Note: the PDK is modified. The flow below ran on IHP SG13G2 with a modified .lib file, in which the cells' delays, pin capacitances and power were randomly rescaled. The results are therefore not those of the original IHP SG13G2. The other PDK files (.lef, .gds, wire RC) are unchanged.

<file path="config.mk">
export PLATFORM = ihp-sg13g2
export DESIGN_NAME = run_ctrl
export DESIGN_NICKNAME = d
export VERILOG_FILES = /design/src/rtl/run_ctrl.sv
export SDC_FILE = /design/constraint.sdc
export NUM_CORES = 1
export LEC_CHECK = 0
export BUFFER_PORTS_ARGS = -buffer_cell sg13g2_buf_2
export CORE_MARGIN = 17
export CORE_UTILIZATION = 30
export DETAILED_ROUTE_END_ITERATION = 7
export GPL_TIMING_DRIVEN = 1
export LIB_FILES = /design/modified/sg13g2_stdcell_typ_1p20V_25C.lib
export PLACE_DENSITY_LB_ADDON = 0.1
export SLEW_MARGIN = 20
export SYNTH_ARGS = -nofsm -noshare
export SYNTH_HDL_FRONTEND = slang
export SYNTH_SLANG_ARGS = --single-unit
</file>
<file path="constraint.sdc">
create_clock -name clk -period 1.5 [get_ports clk]
set_input_delay 0.3 -clock clk [delete_from_list [all_inputs] [get_ports clk]]
set_output_delay 0.3 -clock clk [all_outputs]
set_load 0.005 [all_outputs]
</file>
<file path="src/rtl/run_ctrl.sv">
// ---------------------------------------------------------------------------
// run_ctrl
//   Responder side of the req/done start handshake. A falling edge on req
//   starts a run: one INIT cycle clears the PC, RUN enables execution until
//   the decoder reports a halt, DRAIN lets the pipeline empty for PIPE_DEPTH
//   cycles, and DONE holds done high until the next start. The number of
//   RUN cycles is reported on cycle_cnt.
//
//   Optional feature macro: RUN_CTRL_WATCHDOG_EN
//     When defined, a run that reaches WDOG_LIMIT RUN cycles without a halt
//     is forced into DONE with timeout=1. When undefined, timeout is tied 0
//     and no watchdog logic exists.
//
// Parameters
//   PIPE_DEPTH  drain cycles between halt and done (0..15)
//   CNT_W       width of the run-cycle counter
//   WDOG_LIMIT  RUN-cycle limit before a forced abort (watchdog build only)
//
// Ports
//   clk        in   system clock, all state updates on posedge
//   reset      in   synchronous, active-high reset
//   req        in   start request, start taken on its falling edge
//   halt_i     in   decoded halt of the instruction in execute
//   pc_rst     out  one-cycle PC clear to the fetch unit
//   run_en     out  PC advance and register-file/memory write enable
//   busy       out  high in INIT, RUN and DRAIN
//   done       out  run complete, held until the next start
//   cycle_cnt  out  RUN cycles in the current or last run (saturating)
//   timeout    out  last run was ended by the watchdog
// ---------------------------------------------------------------------------
module run_ctrl #(
    parameter int PIPE_DEPTH = 1,
    parameter int CNT_W      = 16,
    parameter int WDOG_LIMIT = 4096
) (
    input  logic             clk,
    input  logic             reset,
    input  logic             req,
    input  logic             halt_i,
    output logic             pc_rst,
    output logic             run_en,
    output logic             busy,
    output logic             done,
    output logic [CNT_W-1:0] cycle_cnt,
    output logic             timeout
);

    // Elaboration-time parameter sanity checks.
    if (PIPE_DEPTH < 0 || PIPE_DEPTH > 15) begin : g_bad_pipe_depth
        $error("run_ctrl: PIPE_DEPTH must be in 0..15");
    end
    if (CNT_W < 1 || CNT_W > 63) begin : g_bad_cnt_w
        $error("run_ctrl: CNT_W must be in 1..63");
    end
    if (WDOG_LIMIT < 1) begin : g_bad_wdog_limit
        $error("run_ctrl: WDOG_LIMIT must be positive");
    end

    typedef enum logic [2:0] {
        IDLE,
        INIT,
        RUN,
        DRAIN,
        DONE
    } state_t;

    localparam logic [3:0] DRAIN_LOAD = 4'(PIPE_DEPTH);

    state_t           state_q;
    state_t           state_d;
    logic             req_q;
    logic             start;
    logic [3:0]       drain_q;
    logic [CNT_W-1:0] cycle_cnt_q;
    logic             wdog_hit;

    // NOTE: req_q has no reset on purpose. The parent ties reset and req
    // together, so the falling edge of req coincides with reset dropping;
    // clearing req_q under reset would lose that edge and the run would
    // never start.
    always_ff @(posedge clk) begin
        req_q <= req;
    end

    assign start = req_q && !req && !reset;

`ifdef RUN_CTRL_WATCHDOG_EN
    localparam longint unsigned CNT_MAX   = (64'd1 << CNT_W) - 64'd1;
    // A limit the counter can never reach must not alias onto a small value.
    localparam bit              WDOG_FITS = (64'(WDOG_LIMIT) <= CNT_MAX);
    localparam logic [CNT_W-1:0] WDOG_CNT = CNT_W'(WDOG_LIMIT);

    logic timeout_q;

    // A halt on the limit cycle wins over the abort.
    assign wdog_hit = WDOG_FITS && (state_q == RUN) &&
                      (cycle_cnt_q == WDOG_CNT) && !halt_i;
    assign timeout  = timeout_q;
`else
    assign wdog_hit = 1'b0;
    assign timeout  = 1'b0;
`endif

    // -----------------------------------------------------------------
    // State register
    // -----------------------------------------------------------------
    // NOTE: sequential state uses non-blocking assignments so every
    // register samples the pre-edge values of the others.
    always_ff @(posedge clk) begin
        if (reset) begin
            state_q <= IDLE;
        end else begin
            state_q <= state_d;
        end
    end

    // -----------------------------------------------------------------
    // Next-state logic
    // -----------------------------------------------------------------
    // NOTE: state_d gets a default before the case so no path leaves it
    // unassigned, which would otherwise infer a latch.
    always_comb begin
        state_d = state_q;
        unique case (state_q)
            IDLE: begin
                if (start) state_d = INIT;
            end
            INIT: begin
                state_d = RUN;
            end
            RUN: begin
                if (halt_i) begin
                    state_d = (PIPE_DEPTH == 0) ? DONE : DRAIN;
                end else if (wdog_hit) begin
                    state_d = DONE;
                end
            end
            DRAIN: begin
                if (drain_q == 4'd1) state_d = DONE;
            end
            DONE: begin
                if (start) state_d = INIT;
            end
            default: state_d = IDLE;
        endcase
    end

    // -----------------------------------------------------------------
    // Outputs: pure decodes of the registered state
    // -----------------------------------------------------------------
    always_comb begin
        pc_rst = 1'b0;
        run_en = 1'b0;
        busy   = 1'b0;
        done   = 1'b0;
        unique case (state_q)
            IDLE:  ;
            INIT:  begin pc_rst = 1'b1; busy = 1'b1; end
            RUN:   begin run_en = 1'b1; busy = 1'b1; end
            DRAIN: busy = 1'b1;
            DONE:  done = 1'b1;
            default: ;
        endcase
    end

    assign cycle_cnt = cycle_cnt_q;

    // -----------------------------------------------------------------
    // Run-cycle counter, drain counter and watchdog flag
    // -----------------------------------------------------------------
    always_ff @(posedge clk) begin
        if (reset) begin
            cycle_cnt_q <= '0;
            drain_q     <= '0;
`ifdef RUN_CTRL_WATCHDOG_EN
            timeout_q   <= 1'b0;
`endif
        end else begin
            unique case (state_q)
                IDLE, DONE: begin
                    // Clear on the start edge so INIT and the first RUN
                    // cycle already read zero.
                    if (start) begin
                        cycle_cnt_q <= '0;
`ifdef RUN_CTRL_WATCHDOG_EN
                        timeout_q   <= 1'b0;
`endif
                    end
                end
                INIT: begin
                    cycle_cnt_q <= '0;
                end
                RUN: begin
                    // The aborting cycle is not counted, so a watchdog
                    // stop reports exactly WDOG_LIMIT.
                    if (!wdog_hit && cycle_cnt_q != '1) begin
                        cycle_cnt_q <= cycle_cnt_q + 1'b1;
                    end
                    if (halt_i) begin
                        drain_q <= DRAIN_LOAD;
                    end
`ifdef RUN_CTRL_WATCHDOG_EN
                    if (wdog_hit) begin
                        timeout_q <= 1'b1;
                    end
`endif
                end
                DRAIN: begin
                    drain_q <= drain_q - 1'b1;
                end
                default: ;
            endcase
        end
    end

endmodule

</file>
<file path="ihp-sg13g2_excerpts/config.mk">
# From ihp-sg13g2/config.mk (excerpt)
# The design's config.mk overrides what is set with ?=.
export DONT_USE_CELLS += \
sg13g2_lgcp_1 \
sg13g2_sighold \
sg13g2_slgcp_1 \
sg13g2_dfrbp_2
export IO_PLACER_V ?= Metal2
export IO_PLACER_H ?= Metal3
export MIN_ROUTING_LAYER    ?= Metal2
export MAX_ROUTING_LAYER    ?= Metal5
</file>
<file path="ihp-sg13g2_excerpts/tech.lef">
# From ihp-sg13g2/lef/sg13g2_tech.lef (excerpt)
LAYER Metal1
  TYPE ROUTING ;
  DIRECTION HORIZONTAL ;
  PITCH 0.42 ;
  WIDTH 0.16 ;
END Metal1
LAYER Metal2
  TYPE ROUTING ;
  DIRECTION VERTICAL ;
  PITCH 0.48 ;
  WIDTH 0.20 ;
END Metal2
LAYER Metal3
  TYPE ROUTING ;
  DIRECTION HORIZONTAL ;
  PITCH 0.42 ;
  WIDTH 0.20 ;
END Metal3
LAYER Metal4
  TYPE ROUTING ;
  DIRECTION VERTICAL ;
  PITCH 0.48 ;
  WIDTH 0.20 ;
END Metal4
LAYER Metal5
  TYPE ROUTING ;
  DIRECTION HORIZONTAL ;
  PITCH 0.42 ;
  WIDTH 0.20 ;
END Metal5
# From ihp-sg13g2/lef/sg13g2_stdcell.lef (excerpt)
SITE CoreSite
  CLASS CORE ;
  SIZE 0.48 BY 3.78 ;
END CoreSite
</file>
<file path="ihp-sg13g2_excerpts/setRC.tcl">
# From ihp-sg13g2/setRC.tcl (excerpt)
# kohm/um and pF/um, for estimates until the routed wires are extracted.
set_layer_rc -layer Metal2 -resistance 2.53519E-03 -capacitance 1.69121E-04
set_layer_rc -layer Metal3 -resistance 1.54329E-03 -capacitance 1.82832E-04
set_layer_rc -layer Metal4 -resistance 6.31424E-04 -capacitance 1.66454E-04
set_layer_rc -layer Metal5 -resistance 6.84051E-04 -capacitance 8.57431E-05
set_wire_rc -signal -resistance 2.07259E-03 -capacitance 1.73072E-04
set_wire_rc -clock -resistance 2.48603E-03 -capacitance 1.44812E-04
</file>
<file path="ihp-sg13g2_excerpts/modified/cells.lib">
/* modified .lib: these are not the original PDK's values */
/* Excerpt of the modified library that the flow read. Cells: for some kinds of gate, the type with
   the most total area after synthesis of run 1. It also covers part of the worst setup path after
   synthesis of run 1. Some of that path's arcs have their delay table, with only the index points
   near the path's slews and loads. Of an arc's conditions, only those that set its delay on the
   path are kept. The other tables are samples, cut to their first index points. Other cells,
   attributes and tables are omitted. */
/* /design/modified/sg13g2_stdcell_typ_1p20V_25C.lib (modified) */
library (sg13g2_stdcell_typ_1p20V_25C) {
  delay_model : table_lookup;
  capacitive_load_unit (1,pf);
  leakage_power_unit : "1pW";
  time_unit : "1ns";
  voltage_unit : "1V";
  input_threshold_pct_fall : 50;
  input_threshold_pct_rise : 50;
  nom_voltage : 1.2;
  output_threshold_pct_fall : 50;
  output_threshold_pct_rise : 50;
  slew_lower_threshold_pct_fall : 20;
  slew_lower_threshold_pct_rise : 20;
  slew_upper_threshold_pct_fall : 80;
  slew_upper_threshold_pct_rise : 80;
  power_lut_template (POWER_7x7ds1) {
    variable_1 : input_transition_time;
    variable_2 : total_output_net_capacitance;
  }
  lu_table_template (TIMING_DELAY_7x7ds1) {
    variable_1 : input_net_transition;
    variable_2 : total_output_net_capacitance;
  }
  power_lut_template (passive_POWER_7x1ds1) {
    variable_1 : input_transition_time;
  }
  cell (sg13g2_a21o_1) {
    area : 12.7008;
    pin (X) {
      direction : "output";
      function : "((A1*A2)+B1)";
      timing () {
        related_pin : "B1";
        timing_sense : positive_unate;
        timing_type : combinational;
        when : "(A1 * !A2)";
        cell_fall (TIMING_DELAY_7x7ds1) {
          index_1 ("0.0186, 0.0966, 0.174");
          index_2 ("0.001, 0.0234, 0.039");
          values ( \
            "0.073915, 0.126897, 0.156375", \
            "0.100491, 0.153779, 0.183517", \
            "0.11985, 0.174383, 0.204279" \
          );
        }
      }
    }
    pin (A1) {
      direction : "input";
      capacitance : 0.00282628;
    }
    pin (A2) {
      direction : "input";
      capacitance : 0.00291963;
    }
    pin (B1) {
      direction : "input";
      capacitance : 0.0027369;
    }
  }
  cell (sg13g2_a21oi_1) {
    area : 9.072;
    cell_leakage_power : 97.3055;
    pin (Y) {
      direction : "output";
      function : "!((A1*A2)+B1)";
      internal_power () {
        related_pin : "B1";
        rise_power (POWER_7x7ds1) {
          index_1 ("0.0186, 0.0966, 0.174");
          index_2 ("0.001, 0.0234, 0.039");
          values ( \
            "0.00158744, 0.00190417, 0.00187495", \
            "0.00154536, 0.00172801, 0.00176201", \
            "0.00165437, 0.00167382, 0.00171594" \
          );
        }
      }
    }
    pin (A1) {
      direction : "input";
      capacitance : 0.00313448;
    }
    pin (A2) {
      direction : "input";
      capacitance : 0.00317147;
    }
    pin (B1) {
      direction : "input";
      capacitance : 0.00299342;
    }
  }
  cell (sg13g2_and2_1) {
    area : 9.072;
    cell_leakage_power : 134.858;
    pin (X) {
      direction : "output";
      function : "(A*B)";
      timing () {
        related_pin : "A";
        timing_sense : positive_unate;
        timing_type : combinational;
        cell_rise (TIMING_DELAY_7x7ds1) {
          index_1 ("0.0186, 0.0966, 0.174");
          index_2 ("0.001, 0.0234, 0.039");
          values ( \
            "0.0450823, 0.0918558, 0.121574", \
            "0.0669713, 0.114407, 0.144073", \
            "0.0813355, 0.129333, 0.159153" \
          );
        }
      }
    }
    pin (A) {
      direction : "input";
      capacitance : 0.00302565;
    }
    pin (B) {
      direction : "input";
      capacitance : 0.00301798;
    }
  }
  cell (sg13g2_buf_1) {
    area : 7.2576;
    cell_leakage_power : 80.5314;
    pin (X) {
      direction : "output";
      function : "A";
    }
    pin (A) {
      direction : "input";
      capacitance : 0.00310084;
    }
  }
  cell (sg13g2_buf_4) {
    area : 14.5152;
    pin (X) {
      direction : "output";
      function : "A";
      timing () {
        related_pin : "A";
        timing_sense : positive_unate;
        timing_type : combinational;
        cell_rise (TIMING_DELAY_7x7ds1) {
          index_1 ("0.174, 0.3294, 0.6408");
          index_2 ("0.001, 0.0936, 0.156");
          values ( \
            "0.0909242, 0.141654, 0.169573", \
            "0.11905, 0.173214, 0.200427", \
            "0.160255, 0.219915, 0.247793" \
          );
        }
      }
    }
    pin (A) {
      direction : "input";
      capacitance : 0.00507195;
    }
  }
  cell (sg13g2_dfrbpq_1) {
    area : 48.9888;
    cell_leakage_power : 290.994;
    pin (Q) {
      direction : "output";
      function : "IQ";
      timing () {
        related_pin : "CLK";
        timing_sense : non_unate;
        timing_type : rising_edge;
        cell_rise (TIMING_DELAY_7x7ds1) {
          index_1 ("0.0186, 0.0966");
          index_2 ("0.0234, 0.039, 0.0648");
          values ( \
            "0.192754, 0.230439, 0.292966", \
            "0.225941, 0.263727, 0.325942" \
          );
        }
      }
    }
    pin (CLK) {
      direction : "input";
      capacitance : 0.00390525;
      internal_power () {
        rise_power (passive_POWER_7x1ds1) {
          index_1 ("0.0186, 0.0966, 0.174");
          values ( \
            "0.0079537, 0.00767556, 0.00769457" \
          );
        }
      }
    }
    pin (D) {
      direction : "input";
      capacitance : 0.00200166;
    }
    pin (RESET_B) {
      direction : "input";
      capacitance : 0.00717219;
    }
    ff (IQ,IQN) {
      clear : "RESET_B'";
      clocked_on : "CLK";
      next_state : "D";
    }
  }
  cell (sg13g2_inv_1) {
    area : 5.4432;
    cell_leakage_power : 52.2927;
    pin (Y) {
      direction : "output";
      function : "!(A)";
      timing () {
        related_pin : "A";
        timing_sense : negative_unate;
        timing_type : combinational;
        cell_rise (TIMING_DELAY_7x7ds1) {
          index_1 ("0.0186, 0.0966, 0.174");
          index_2 ("0.001, 0.0234");
          values ( \
            "0.0106936, 0.0441464", \
            "0.0207134, 0.0662371", \
            "0.0257188, 0.0837356" \
          );
        }
      }
    }
    pin (A) {
      direction : "input";
      capacitance : 0.00367034;
    }
  }
  cell (sg13g2_mux2_1) {
    area : 18.144;
    cell_leakage_power : 167.511;
    pin (X) {
      direction : "output";
      function : "(!S*A0)+(S*A1)";
      timing () {
        related_pin : "A0";
        timing_sense : positive_unate;
        timing_type : combinational;
        cell_rise (TIMING_DELAY_7x7ds1) {
          index_1 ("0.0186, 0.0966, 0.174");
          index_2 ("0.001, 0.0234, 0.039");
          values ( \
            "0.0427694, 0.0810001, 0.105031", \
            "0.0619949, 0.100406, 0.124489", \
            "0.0750777, 0.113972, 0.138132" \
          );
        }
      }
    }
    pin (A0) {
      direction : "input";
      capacitance : 0.00278055;
    }
    pin (A1) {
      direction : "input";
      capacitance : 0.00288461;
    }
    pin (S) {
      direction : "input";
      capacitance : 0.00505031;
    }
  }
  cell (sg13g2_nand2_1) {
    area : 7.2576;
    cell_leakage_power : 46.31;
    pin (Y) {
      direction : "output";
      function : "!(A*B)";
    }
    pin (A) {
      direction : "input";
      capacitance : 0.0032611;
    }
    pin (B) {
      direction : "input";
      capacitance : 0.00336528;
    }
  }
  cell (sg13g2_nand2b_1) {
    area : 9.072;
    pin (Y) {
      direction : "output";
      function : "!(!A_N*B)";
      timing () {
        related_pin : "A_N";
        timing_sense : positive_unate;
        timing_type : combinational;
        cell_rise (TIMING_DELAY_7x7ds1) {
          index_1 ("0.0186, 0.0966, 0.174");
          index_2 ("0.001, 0.0234");
          values ( \
            "0.0458391, 0.103455", \
            "0.0751882, 0.133307", \
            "0.093698, 0.152348" \
          );
        }
      }
    }
    pin (A_N) {
      direction : "input";
      capacitance : 0.00253366;
    }
    pin (B) {
      direction : "input";
      capacitance : 0.00341867;
    }
  }
  cell (sg13g2_nor3_1) {
    area : 9.072;
    cell_leakage_power : 82.7232;
    pin (Y) {
      direction : "output";
      function : "!(A+B+C)";
    }
    pin (A) {
      direction : "input";
      capacitance : 0.00298087;
    }
    pin (B) {
      direction : "input";
      capacitance : 0.00299204;
    }
    pin (C) {
      direction : "input";
      capacitance : 0.00286977;
    }
  }
  cell (sg13g2_nor4_2) {
    area : 21.7728;
    pin (Y) {
      direction : "output";
      function : "!(A+B+C+D)";
      timing () {
        related_pin : "A";
        timing_sense : negative_unate;
        timing_type : combinational;
        cell_rise (TIMING_DELAY_7x7ds1) {
          index_1 ("0.0966, 0.174");
          index_2 ("0.001, 0.0468, 0.078");
          values ( \
            "0.114794, 0.346181, 0.501616", \
            "0.128784, 0.362589, 0.518201" \
          );
        }
      }
    }
    pin (A) {
      direction : "input";
      capacitance : 0.00570129;
    }
    pin (B) {
      direction : "input";
      capacitance : 0.00565999;
    }
    pin (C) {
      direction : "input";
      capacitance : 0.00561534;
    }
    pin (D) {
      direction : "input";
      capacitance : 0.00547863;
    }
  }
  cell (sg13g2_o21ai_1) {
    area : 9.072;
    cell_leakage_power : 102.578;
    pin (Y) {
      direction : "output";
      function : "!((A1+A2)*B1)";
      timing () {
        related_pin : "A1";
        timing_sense : negative_unate;
        timing_type : combinational;
        cell_rise (TIMING_DELAY_7x7ds1) {
          index_1 ("0.0186, 0.0966, 0.174");
          index_2 ("0.001, 0.0234, 0.039");
          values ( \
            "0.0668415, 0.223627, 0.330984", \
            "0.0953483, 0.256032, 0.363672", \
            "0.113884, 0.283765, 0.391799" \
          );
        }
      }
      internal_power () {
        related_pin : "B1";
        rise_power (POWER_7x7ds1) {
          index_1 ("0.0186, 0.0966, 0.174");
          index_2 ("0.001, 0.0234, 0.039");
          values ( \
            "0.000949377, 0.00123727, 0.001233", \
            "0.000863401, 0.00110496, 0.00112681", \
            "0.000946523, 0.00102387, 0.00110031" \
          );
        }
      }
    }
    pin (A1) {
      direction : "input";
      capacitance : 0.00485503;
    }
    pin (A2) {
      direction : "input";
      capacitance : 0.00481046;
    }
    pin (B1) {
      direction : "input";
      capacitance : 0.00462187;
    }
  }
  cell (sg13g2_or2_1) {
    area : 9.072;
    cell_leakage_power : 106.852;
    pin (X) {
      direction : "output";
      function : "(A+B)";
      timing () {
        related_pin : "A";
        timing_sense : positive_unate;
        timing_type : combinational;
        cell_rise (TIMING_DELAY_7x7ds1) {
          index_1 ("0.0186, 0.0966, 0.174");
          index_2 ("0.001, 0.0234, 0.039");
          values ( \
            "0.0417114, 0.0905323, 0.122673", \
            "0.0692125, 0.118421, 0.1506", \
            "0.0869478, 0.136799, 0.168949" \
          );
        }
      }
    }
    pin (A) {
      direction : "input";
      capacitance : 0.00316;
    }
    pin (B) {
      direction : "input";
      capacitance : 0.00294031;
    }
  }
  cell (sg13g2_tiehi) {
    area : 7.2576;
    cell_leakage_power : 47.0335;
    pin (L_HI) {
      direction : "output";
      function : "1";
    }
  }
}
</file>
(results with the modified .lib)
### Use of the excerpt's cells after synthesis of run 1

Cells by type:

| cell | count | total area (µm²) |
|---|---|---|
| dfrbpq_1 | 24 | 1175.7 |
| o21ai_1 | 17 | 154.2 |
| a21oi_1 | 11 | 99.8 |
| nor3_1 | 11 | 99.8 |
| nand2_1 | 13 | 94.3 |
| a21o_1 | 7 | 88.9 |
| and2_1 | 6 | 54.4 |
| inv_1 | 10 | 54.4 |
| nand2b_1 | 5 | 45.4 |
| or2_1 | 5 | 45.4 |
| mux2_1 | 2 | 36.3 |
| buf_1 | 4 | 29.0 |
| nor4_2 | 1 | 21.8 |
| buf_4 | 1 | 14.5 |
| tiehi | 1 | 7.3 |
| types not in the excerpt (15) | 58 | 600.3 |
| total | 176 | 2621.6 |

### Worst setup path after synthesis of run 1, arc by arc

Ideal clock, no wire load.

| launch | value |
|---|---|
| path type | reg-to-reg |
| clock arrival at the launching flip-flop | 0.0000 ns |

Arcs:

| cell | pins | transitions | input slew (ns) | load capacitance (pF) | cell delay (ns) |
|---|---|---|---|---|---|
| dfrbpq_1 | CLK to Q | rise to rise | 0.0000 | 0.0282 | 0.1964 |
| nand4_1 | A to Y | rise to fall | 0.1064 | 0.0135 | 0.1678 |
| nor4_2 | A to Y | fall to rise | 0.1654 | 0.0307 | 0.2786 |
| buf_4 | A to X | rise to rise | 0.2651 | 0.0387 | 0.1289 |
| nand2b_1 | A_N to Y | rise to rise | 0.0410 | 0.0062 | 0.0678 |
| nor3_1 | C to Y | rise to fall | 0.0450 | 0.0027 | 0.0303 |
| a21o_1 | B1 to X | fall to fall | 0.0325 | 0.0020 | 0.0811 |

| end of the path | value |
|---|---|
| arrival | 0.9509 ns |
| data required time | 1.3974 ns |
| slack | 0.4466 ns |

(results with the modified .lib)
==> run_results.csv, run 1 <==
group,metric,value,unit
run_status,status,"finished clean",
setup_path,cp-end-kind,"primary output",
logic_synthesis,synth.area.top_cells,"dfrbpq_1 (45%), o21ai_1 (5.9%), a21oi_1 (3.8%), nor3_1 (3.8%), nand2_1 (3.6%)",
route,drt_iter0_drc,28,
route,wl_metal4,139,um
place,dp_hpwl,4070,um
layout,fillers,576,
clock_tree,clkLatencyLatePin,130,ps
place,dpl-instance-area,3020,um^2
grt,gr-usage-all-layers,0.0464,
clock_tree,cts_setup_buffers,0,
logic_synthesis,synth.cell_area,2620,um^2
logic_synthesis,synth_area_leader_cell,"dfrbpq_1",
power,power.internal,0.728,mW
sta,relSlewSlack,0.899,
setup_path,r2r_start,"cycle_cnt[0]$_SDFFE_PP0P_",
grt,overflow,0,
power,p_leak,272,nW
clock_tree,clk_pin_slew,30,ps
sta,final.period_utilization,0.871,
run,maxCapViolations,0,
clock_tree,cts_root_buf,"buf_4",
clock_tree,numCtsBuffers,5,
route,drtAntennaViolNets,0,
route,viasPerCell,5.96,
layout,area_growth,17.8,%
sta,setup_viol,0,
route,firstDrtPassIters,4,
power,total_power,0.965,mW
logic_synthesis,synth-seq-cells,24,
sta,final.min_clock_period,1310,ps
route,wl_metal3,2480,um
power,p_sw_frac,0.246,
clock_tree,cts_buffer_depth,2,
sta,rsz0062_at_grt,"false",
sta,finClkSkew,2.67,ps
hold_path,whs_path_depth,1,
sta,worst_slew_pin_slew,253,ps
power,switching_power,0.237,mW
route,wl,5130,um
layout,diodes,0,
logic_synthesis,synth.distinct_cells,30,
setup_path,critPathLaunchType,"register",
logic_synthesis,synth_top_area_share,0.448,
sta,slew_violations,0,
clock_tree,clock-sinks,24,
floorplanning,start_util,0.310,
route,routed.top_layer,"Metal4",
place,gp_congestion,0.503,
layout,layout-drive-gt1-share,0.135,
grt,grt_pass1_wl,8340,um
layout,fin_area,3090,um^2
floorplanning,io_pins,25,
logic_synthesis,synth_cells,176,
sta,drv_fanout,0,
clock_tree,ctsHoldBuffers,0,
power,powerDensity,312,nW/um^2
route,wl_per_cell,22.4,um
setup_path,worst-path-max-fanout,7,
clock_tree,cts-htree-levels,2,
place,placed_cells,224,
grt,antenna_found_initial,0,
grt,grt_pass1_vias,1418,
sta,hold_slack,243,ps
logic_synthesis,synth_area_per_cell,14.9,um^2
clock_tree,cts_resized,0,
floorplanning,coreArea,8450,um^2
hold_path,hold_path_class,"input port to register",
sta,fmax,766,MHz
clock_tree,cts_tree,"done",
hold_path,min_to,"req_q$_DFF_P_",
sta,hold_viol,0,
layout,instances_no_fill,229,
grt,grt_max_degree,9,
floorplanning,design.die.area,16300,um^2
floorplanning,fp-row-count,24,
setup_path,required,1200,ps
setup_path,crit_type,"register to primary output",
route,via_count,1364,
power,clkPwrFrac,0.259,
layout,fin_nets,235,
floorplanning,die_h,127,um
layout,fin_util,0.366,
sta,final.setup.tns,0,ps
setup_path,r2r-end,"cycle_cnt[1]$_SDFFE_PP0P_",
floorplanning,n_tap_cell,0,
setup_path,ff2ff_path_depth,6,
setup_path,worstPathArrival,1010,ps
setup_path,reg2reg_setup_slack,320,ps
floorplanning,die-width,127,um
route,drc_errors,0,
power,p_comb_frac,0.083,
power,peakVddDrop,2010,uV
route,drt-metal2-wl,2510,um
sta,layout_setup_ws,194,ps
logic_synthesis,synth_warnings,1,
power,power_frac_seq,0.658,
place,dp_slack,322,ps
logic_synthesis,ys_seq_area_frac,0.448,
hold_path,min_from,"req",
place,port_buffers,23,
-- cell families (layout without fill, tap and decap cells) --
family | after synthesis | count (layout) | share of synthesized area
AO/OA/AOI/OAI | 44 | 44 | 0.172
multiplexers | 2 | 2 | 0.0138
buffers and inverters | 18 | 48 | 0.0478
flip-flops | 24 | 24 | 0.448
other | 2 | 25 | 0.00554
AND/OR/NAND/NOR | 86 | 86 | 0.312
-- cell usage after synthesis (all sizes together) --
cell type / n
dfrbpq: 24
o21ai: 17
or4: 1
and3: 1
or3: 1
nor3: 12
nand3: 4
nor2: 12
mux2: 2
and2: 6
nand4: 8
nor4: 8
nand2b: 5
a221oi: 3
tiehi: 1
a21oi: 11
a22oi: 6
nand2: 13
nand3b: 2
a21o: 7
tielo: 1
inv: 10
and4: 3
buf: 8
nor2b: 5
or2: 5
-- layer usage --
| layer | global-route usage | up-vias |
|---|---|---|
| Metal1 | - | 734 |
| Metal2 | 0.105 | 611 |
| Metal3 | 0.0812 | 19 |
| Metal4 | 0.00205 | 0 |
| Metal5 | 0 | - |
-- cell usage in the layout, fill, tap and decap left out, types with 2 or more instances in the layout --
cell,n
a21o_1,7
a21oi_1,11
a221oi_1,3
a22oi_1,6
and2_1,6
and4_1,3
buf_1,9
buf_2,23
buf_4,5
dfrbpq_1,24
inv_1,10
mux2_1,2
nand2_1,13
nand2b_1,5
nand3_1,4
nand3b_1,2
nand4_1,8
nor2_1,12
nor2b_1,5
nor3_1,11
nor4_1,7
o21ai_1,17
or2_1,5
tiehi,24
-- cell type report --
cell class / instances / area [um^2] / area share
Clock buffer: 5 / 72.6 / 0.0235
Inverter: 10 / 54.4 / 0.0176
Multi-Input combinational cell: 132 / 1310 / 0.423
Sequential cell: 24 / 1180 / 0.381
Tie cell: 25 / 181 / 0.0588
Timing Repair Buffer: 33 / 298 / 0.0964
-- worst max-delay path by stage --
stage / start / endpoint / cells past startpoint / slack, ps
final: state_q[1]$_SDFFE_PP0P_ / run_en / 5 / 190
after global routing: state_q[1]$_SDFFE_PP0P_ / run_en / 5 / 80
after CTS: state_q[1]$_SDFFE_PP0P_ / run_en / 5 / 180
after detailed placement: state_q[1]$_SDFFE_PP0P_ / run_en / 5 / 320
after global placement: state_q[1]$_SDFFE_PP0P_ / run_en / 5 / 320
after floorplan: cycle_cnt[0]$_SDFFE_PP0P_ / cycle_cnt[1]$_SDFFE_PP0P_ / 6 / 450
-- power groups by stage --
stage | registers (mW) | logic [mW] | clock network (mW)
after floorplan | 0.639 | 0.0537 | 0
after CTS | 0.635 | 0.0805 | 0.268
final | 0.635 | 0.0801 | 0.249
after detailed placement | 0.641 | 0.0801 | 0
after global routing | 0.635 | 0.0920 | 0.291
after global placement | 0.641 | 0.0794 | 0
-- state kept, by name (all words and copies together), names as in the netlist --
name	flops
req_q	1
cycle_cnt	16
drain_q	4
state_q	3
-- worst max-delay path, cell delays in order, from the launching register on --
cell      delay [ps]
dfrbpq_1         210
nor2b_1          210
nand2b_1         200
inv_1            100
buf_1            100
buf_2             60
Power figures use the tool's default switching activity.
==> run 2: changes to the inputs <==
--- a/config.mk
+++ b/config.mk
@@ -12,6 +12,7 @@
 export GPL_TIMING_DRIVEN = 1
 export LIB_FILES = /design/modified/sg13g2_stdcell_typ_1p20V_25C.lib
 export PLACE_DENSITY_LB_ADDON = 0.1
+export REMOVE_ABC_BUFFERS = 1
 export SLEW_MARGIN = 20
 export SYNTH_ARGS = -nofsm -noshare
 export SYNTH_HDL_FRONTEND = slang
==> constraint.sdc (replaced) <==
create_clock -name clk -period 1.6 [get_ports clk]
set_input_delay 0.32 -clock clk [delete_from_list [all_inputs] [get_ports clk]]
set_output_delay 0.32 -clock clk [all_outputs]
set_load 0.005 [all_outputs]
(results with the modified .lib)
==> run 2 against run 1 <==
  * Global-route usage is 0.18 points higher
  * Clock-buffer cell count did not move
  * Largest cell class unchanged
  * Core utilization shrank 0.17 points
  * Worst setup slack improved by 76 ps
  * First-iteration DRC count up 57%
  * Final area shrank 0.47%
  * Clock skew about the same
  * Register-to-register slack improved by 30 ps
  * Final cell count unchanged
  * Combinational power fell by 7.4%
  * Largest power group unchanged
  * Total power down 5.5%
  * Via count decreased by 1.0%
==> run_results.csv, run 2 (synthesis gave the netlist of run 1 again) <==
group,metric,value,unit
place,dp_hpwl,4210,um
power,p_leak,272,nW
power,p_sw_frac,0.254,
clock_tree,cts_buffer_depth,2,
setup_path,r2r_start,"cycle_cnt[0]$_SDFFE_PP0P_",
clock_tree,clk_pin_slew,30,ps
layout,multiInputGateArea,1310,um^2
sta,final.min_clock_period,1330,ps
power,p_comb_frac,0.081,
clock_tree,cts_setup_buffers,0,
sta,rsz0062_at_grt,"false",
setup_path,crit_type,"register to primary output",
power,switching_power,0.231,mW
setup_path,cp-end-kind,"primary output",
setup_path,cp_slowest_stage_delay,210,ps
route,firstDrtPassIters,4,
hold_path,hold_path_class,"input port to register",
route,via_count,1350,
power,power_frac_seq,0.653,
layout,fillers,576,
sta,fmax,752,MHz
clock_tree,cts_resized,0,
grt,grt_max_degree,9,
setup_path,critPathLaunchType,"register",
clock_tree,cts_root_buf,"buf_4",
floorplanning,fp-row-count,24,
power,powerDensity,296,nW/um^2
layout,final_cell_mix,"dfrbpq_1 (24), tiehi (24), buf_2 (24)",
sta,final.setup.tns,0,ps
sta,worst_slew_pin_slew,341,ps
setup_path,reg2reg_setup_slack,350,ps
setup_path,worstPathArrival,1010,ps
clock_tree,cts-htree-levels,2,
layout,largest_reg_flops,16,
sta,drv_fanout,0,
place,gp_congestion,0.491,
layout,seq_area,1180,um^2
run_status,status,"finished clean",
setup_path,worst-path-max-fanout,7,
layout,instances_no_fill,229,
setup_path,cp_cell_sequence,"nor2b_1, nand2b_1, inv_1, buf_1, buf_2",
floorplanning,die_h,127,um
floorplanning,die-width,127,um
floorplanning,start_util,0.310,
route,wl,5360,um
layout,fin_nets,235,
route,viasPerCell,5.90,
route,wl_per_cell,23.4,um
layout,fin_area,3070,um^2
setup_path,endpoint,"run_en",
setup_path,crit_slowest_cell,"dfrbpq_1",
power,peakVddDrop,2070,uV
sta,setup_viol,0,
grt,grt_pass1_vias,1404,
clock_tree,ctsHoldBuffers,0,
place,dpl-instance-area,3000,um^2
layout,diodes,0,
floorplanning,design.die.area,16300,um^2
layout,layout-drive-gt1-share,0.135,
run,maxCapViolations,0,
power,total_power,0.911,mW
clock_tree,cts_tree,"done",
route,drtAntennaViolNets,0,
place,placed_cells,224,
clock_tree,clkLatencyLatePin,130,ps
grt,overflow,0,
setup_path,crit_family,"simple AND/OR/NAND/NOR gates",
floorplanning,n_tap_cell,0,
power,clkPwrFrac,0.266,
setup_path,r2r-end,"cycle_cnt[3]$_SDFFE_PP0P_",
route,drc_errors,0,
clock_tree,clock-sinks,24,
layout,area_growth,17.2,%
sta,hold_viol,0,
place,port_buffers,23,
power,power.internal,0.680,mW
setup_path,cp_num_buf_inv,3,
sta,final.period_utilization,0.831,
setup_path,ff2ff_path_depth,6,
route,drt_iter0_drc,44,
sta,relSlewSlack,0.864,
sta,finClkSkew,2.90,ps
clock_tree,numCtsBuffers,5,
floorplanning,io_pins,25,
sta,slew_violations,0,
setup_path,crit_cells,5,
setup_path,required,1280,ps
grt,gr-usage-all-layers,0.0483,
grt,antenna_found_initial,0,
floorplanning,coreArea,8450,um^2
setup_path,crit_path_start,"state_q[1]$_SDFFE_PP0P_",
grt,grt_pass1_wl,8650,um
==> run 2: worst min-delay path by stage <==
stage | startpoint | end | slack [ps] | cells after the start
floorplan | drain_q[0]$_SDFFE_PP0P_ | drain_q[0]$_SDFFE_PP0P_ | 250 | 2
global placement | cycle_cnt[15]$_SDFFE_PP0P_ | cycle_cnt[15]$_SDFFE_PP0P_ | 270 | 2
detailed placement | cycle_cnt[15]$_SDFFE_PP0P_ | cycle_cnt[15]$_SDFFE_PP0P_ | 270 | 2
CTS | req | req_q$_DFF_P_ | 250 | 1
global route | req | req_q$_DFF_P_ | 240 | 1
finish | req | req_q$_DFF_P_ | 260 | 1
==> run 2: metrics by stage <==
stage | hold WS, ps | setup WS [ps] | utilization
after floorplan | 248 | 407 | -
after global placement | 269 | 397 | 0.355
after detailed placement | 267 | 359 | 0.355
after CTS | 252 | 264 | 0.364
after global routing | 243 | 161 | 0.364
final | 258 | 270 | 0.364
==> run 2: layout make-up <==
| class | count | share of cell area |
|---|---|---|
| Multi-Input combinational cell | 132 | 0.425 |
| Clock buffer | 5 | 0.0236 |
| Inverter | 10 | 0.0177 |
| Tie cell | 25 | 0.0590 |
| Sequential cell | 24 | 0.383 |
| Timing Repair Buffer | 33 | 0.0921 |
==> run 2: power groups by stage <==
stage / Clock (mW) / Sequential (mW) / Combinational [mW]
2_1_floorplan: 0 / 0.601 / 0.0430
3_3_place_gp: 0 / 0.600 / 0.0723
6_report: 0.242 / 0.595 / 0.0742
4_1_cts: 0.256 / 0.594 / 0.0740
5_1_grt: 0.282 / 0.595 / 0.0854
3_5_place_dp: 0 / 0.601 / 0.0738
==> run 2: routing by layer <==
layer	track usage	up-vias	wire, um
Metal3	0.0825	14	2500
Metal1	-	738	-
Metal2	0.114	598	2830
Metal5	0	-	0
Metal4	0	0	26
==> run 2: worst reg2reg max path, delay by kind of cell, from the launching register on <==
kind / cells / stage delay [ps]
AND/OR/NAND/NOR: 3 / 620
AO/OA/AOI/OAI: 2 / 160
buffers and inverters: 1 / 140
flip-flops: 1 / 220
==> run 3: changes to the inputs <==
==> constraint.sdc (replaced) <==
create_clock -name clk -period 1.2 [get_ports clk]
set_input_delay 0.24 -clock clk [delete_from_list [all_inputs] [get_ports clk]]
set_output_delay 0.24 -clock clk [all_outputs]
set_load 0.005 [all_outputs]
(results with the modified .lib)
==> run 3 against run 2 <==
  * Die area unchanged
  * Worst setup slack lost 120 ps
  * Sequential share of layout area shrank 0.47 points
  * Sequential power is 33% higher
  * Total power increased by 33%
  * Sequential cell count is the same
  * Global-route usage down 0.19 points
  * Combinational power rose by 33%
  * Routed wire length down 2.8%
  * Final cell count grew 2.2%
  * Clock skew fell by 0.84 ps
  * Critical endpoint is now cycle_cnt[7]$_SDFFE_PP0P_
  * Highest routed layer unchanged
==> run_results.csv, run 3 (synthesis gave the netlist of run 1 again) <==
group,metric,value,unit
run_status,status,"finished clean",
clock_tree,numCtsBuffers,5,
setup_path,cp_cell_sequence,"nand4_1, buf_2, nor4_2, buf_1, o21ai_1, o21ai_1, a21o_1",
sta,worst_slew_pin_slew,211,ps
power,powerDensity,389,nW/um^2
run,maxCapViolations,0,
sta,final.min_clock_period,1050,ps
setup_path,cp_slowest_stage_delay,230,ps
floorplanning,die-width,127,um
floorplanning,io_pins,25,
grt,gr-usage-all-layers,0.0464,
clock_tree,cts_setup_buffers,0,
sta,drv_fanout,0,
sta,finClkSkew,2.06,ps
sta,slew_violations,0,
clock_tree,cts_root_buf,"buf_4",
place,port_buffers,23,
clock_tree,clk_pin_slew,30,ps
floorplanning,coreArea,8450,um^2
layout,largest_reg_flops,16,
floorplanning,n_tap_cell,0,
clock_tree,ctsHoldBuffers,0,
power,total_power,1.21,mW
route,drc_errors,0,
layout,multiInputGateArea,1310,um^2
route,wl_per_cell,22.3,um
sta,hold_viol,0,
setup_path,cp_num_buf_inv,2,
route,via_count,1400,
setup_path,worstPathArrival,1080,ps
clock_tree,cts_buffer_depth,2,
power,p_leak,271,nW
setup_path,worst-path-max-fanout,8,
power,peakVddDrop,7890,uV
grt,antenna_found_initial,0,
floorplanning,design.die.area,16300,um^2
layout,layout-drive-gt1-share,0.137,
setup_path,crit_family,"simple AND/OR/NAND/NOR gates",
sta,layout_setup_ws,148,ps
layout,area_growth,18.7,%
route,wl,5210,um
layout,seq_area,1180,um^2
layout,final_common_cell,"buf_2",
floorplanning,start_util,0.310,
sta,final.setup.tns,0,ps
place,gp_congestion,0.482,
route,drtAntennaViolNets,0,
setup_path,critPathLaunchType,"register",
grt,grt_pass1_wl,8460,um
sta,rsz0062_at_grt,"false",
route,drt_iter0_drc,45,
setup_path,crit_type,"register to register",
clock_tree,cts_resized,0,
setup_path,r2r_start,"cycle_cnt[0]$_SDFFE_PP0P_",
layout,fillers,568,
layout,fin_nets,240,
sta,hold_slack,180,ps
layout,final_cell_mix,"buf_2 (25), dfrbpq_1 (24), tiehi (24)",
layout,diodes,0,
sta,setup_viol,0,
place,dp_hpwl,3960,um
route,viasPerCell,5.98,
place,dp_slack,108,ps
floorplanning,fp-row-count,24,
setup_path,crit_slowest_cell,"dfrbpq_1",
clock_tree,cts-htree-levels,2,
setup_path,cp-end-kind,"register",
grt,grt_pass1_vias,1495,
floorplanning,die_h,127,um
setup_path,required,1230,ps
sta,fmax,951,MHz
setup_path,crit_path_start,"cycle_cnt[0]$_SDFFE_PP0P_",
clock_tree,clkLatencyLatePin,130,ps
clock_tree,clock-sinks,24,
grt,overflow,0,
hold_path,hold_path_class,"input port to register",
layout,fin_util,0.368,
route,firstDrtPassIters,4,
sta,final.period_utilization,0.877,
sta,relSlewSlack,0.916,
clock_tree,cts_tree,"done",
setup_path,cp_common_cell,"o21ai_1",
hold_path,min_from,"req",
grt,grt_max_degree,9,
run 3: final cells by class:
| class | instances | share of cell area |
|---|---|---|
| multi-input combinational | 132 | 0.420 |
| sequential | 24 | 0.378 |
| timing repair buffer | 38 | 0.103 |
| tie | 25 | 0.0583 |
| clock buffer | 5 | 0.0233 |
| inverter | 10 | 0.0175 |
run 3: worst paths after layout:
path	cells after the start	slack (ps)	endpoint
max	7	150	cycle_cnt[7]$_SDFFE_PP0P_
min	1	180	req_q$_DFF_P_
max reg2reg	7	150	cycle_cnt[7]$_SDFFE_PP0P_
min reg2reg	2	280	cycle_cnt[15]$_SDFFE_PP0P_
run 3: routing by layer:
layer / wire length, um / GRT usage / part of all wire
Metal3: 2490 / 0.0769 / 0.48
Metal4: 97 / 0 / 0.019
Metal5: 0 / 0 / 0
Metal2: 2620 / 0.112 / 0.50
run 3: per-stage QoR:
| stage | instances | cell area (um^2) |
|---|---|---|
| CTS | 233 | 3100 |
| finish | 234 | 3110 |
| floorplan | 191 | 2720 |
| global route | 234 | 3110 |
| global placement | 228 | 3030 |
| detailed placement | 228 | 3030 |
run 3: worst register-to-register path, stage delays in order, from the launching register on:
cell      delay [ps]
dfrbpq_1         230
nand4_1          130
buf_2             80
nor4_2           130
buf_1            140
o21ai_1           90
o21ai_1           60
a21o_1           100
run 3: power by group:
| group | total (mW) | internal (mW) | switching (mW) |
|---|---|---|---|
| Sequential | 0.794 | 0.786 | 0.00788 |
| Clock | 0.318 | 0.0995 | 0.218 |
| Combinational | 0.0984 | 0.0218 | 0.0766 |
| Total | 1.21 | 0.908 | 0.303 |
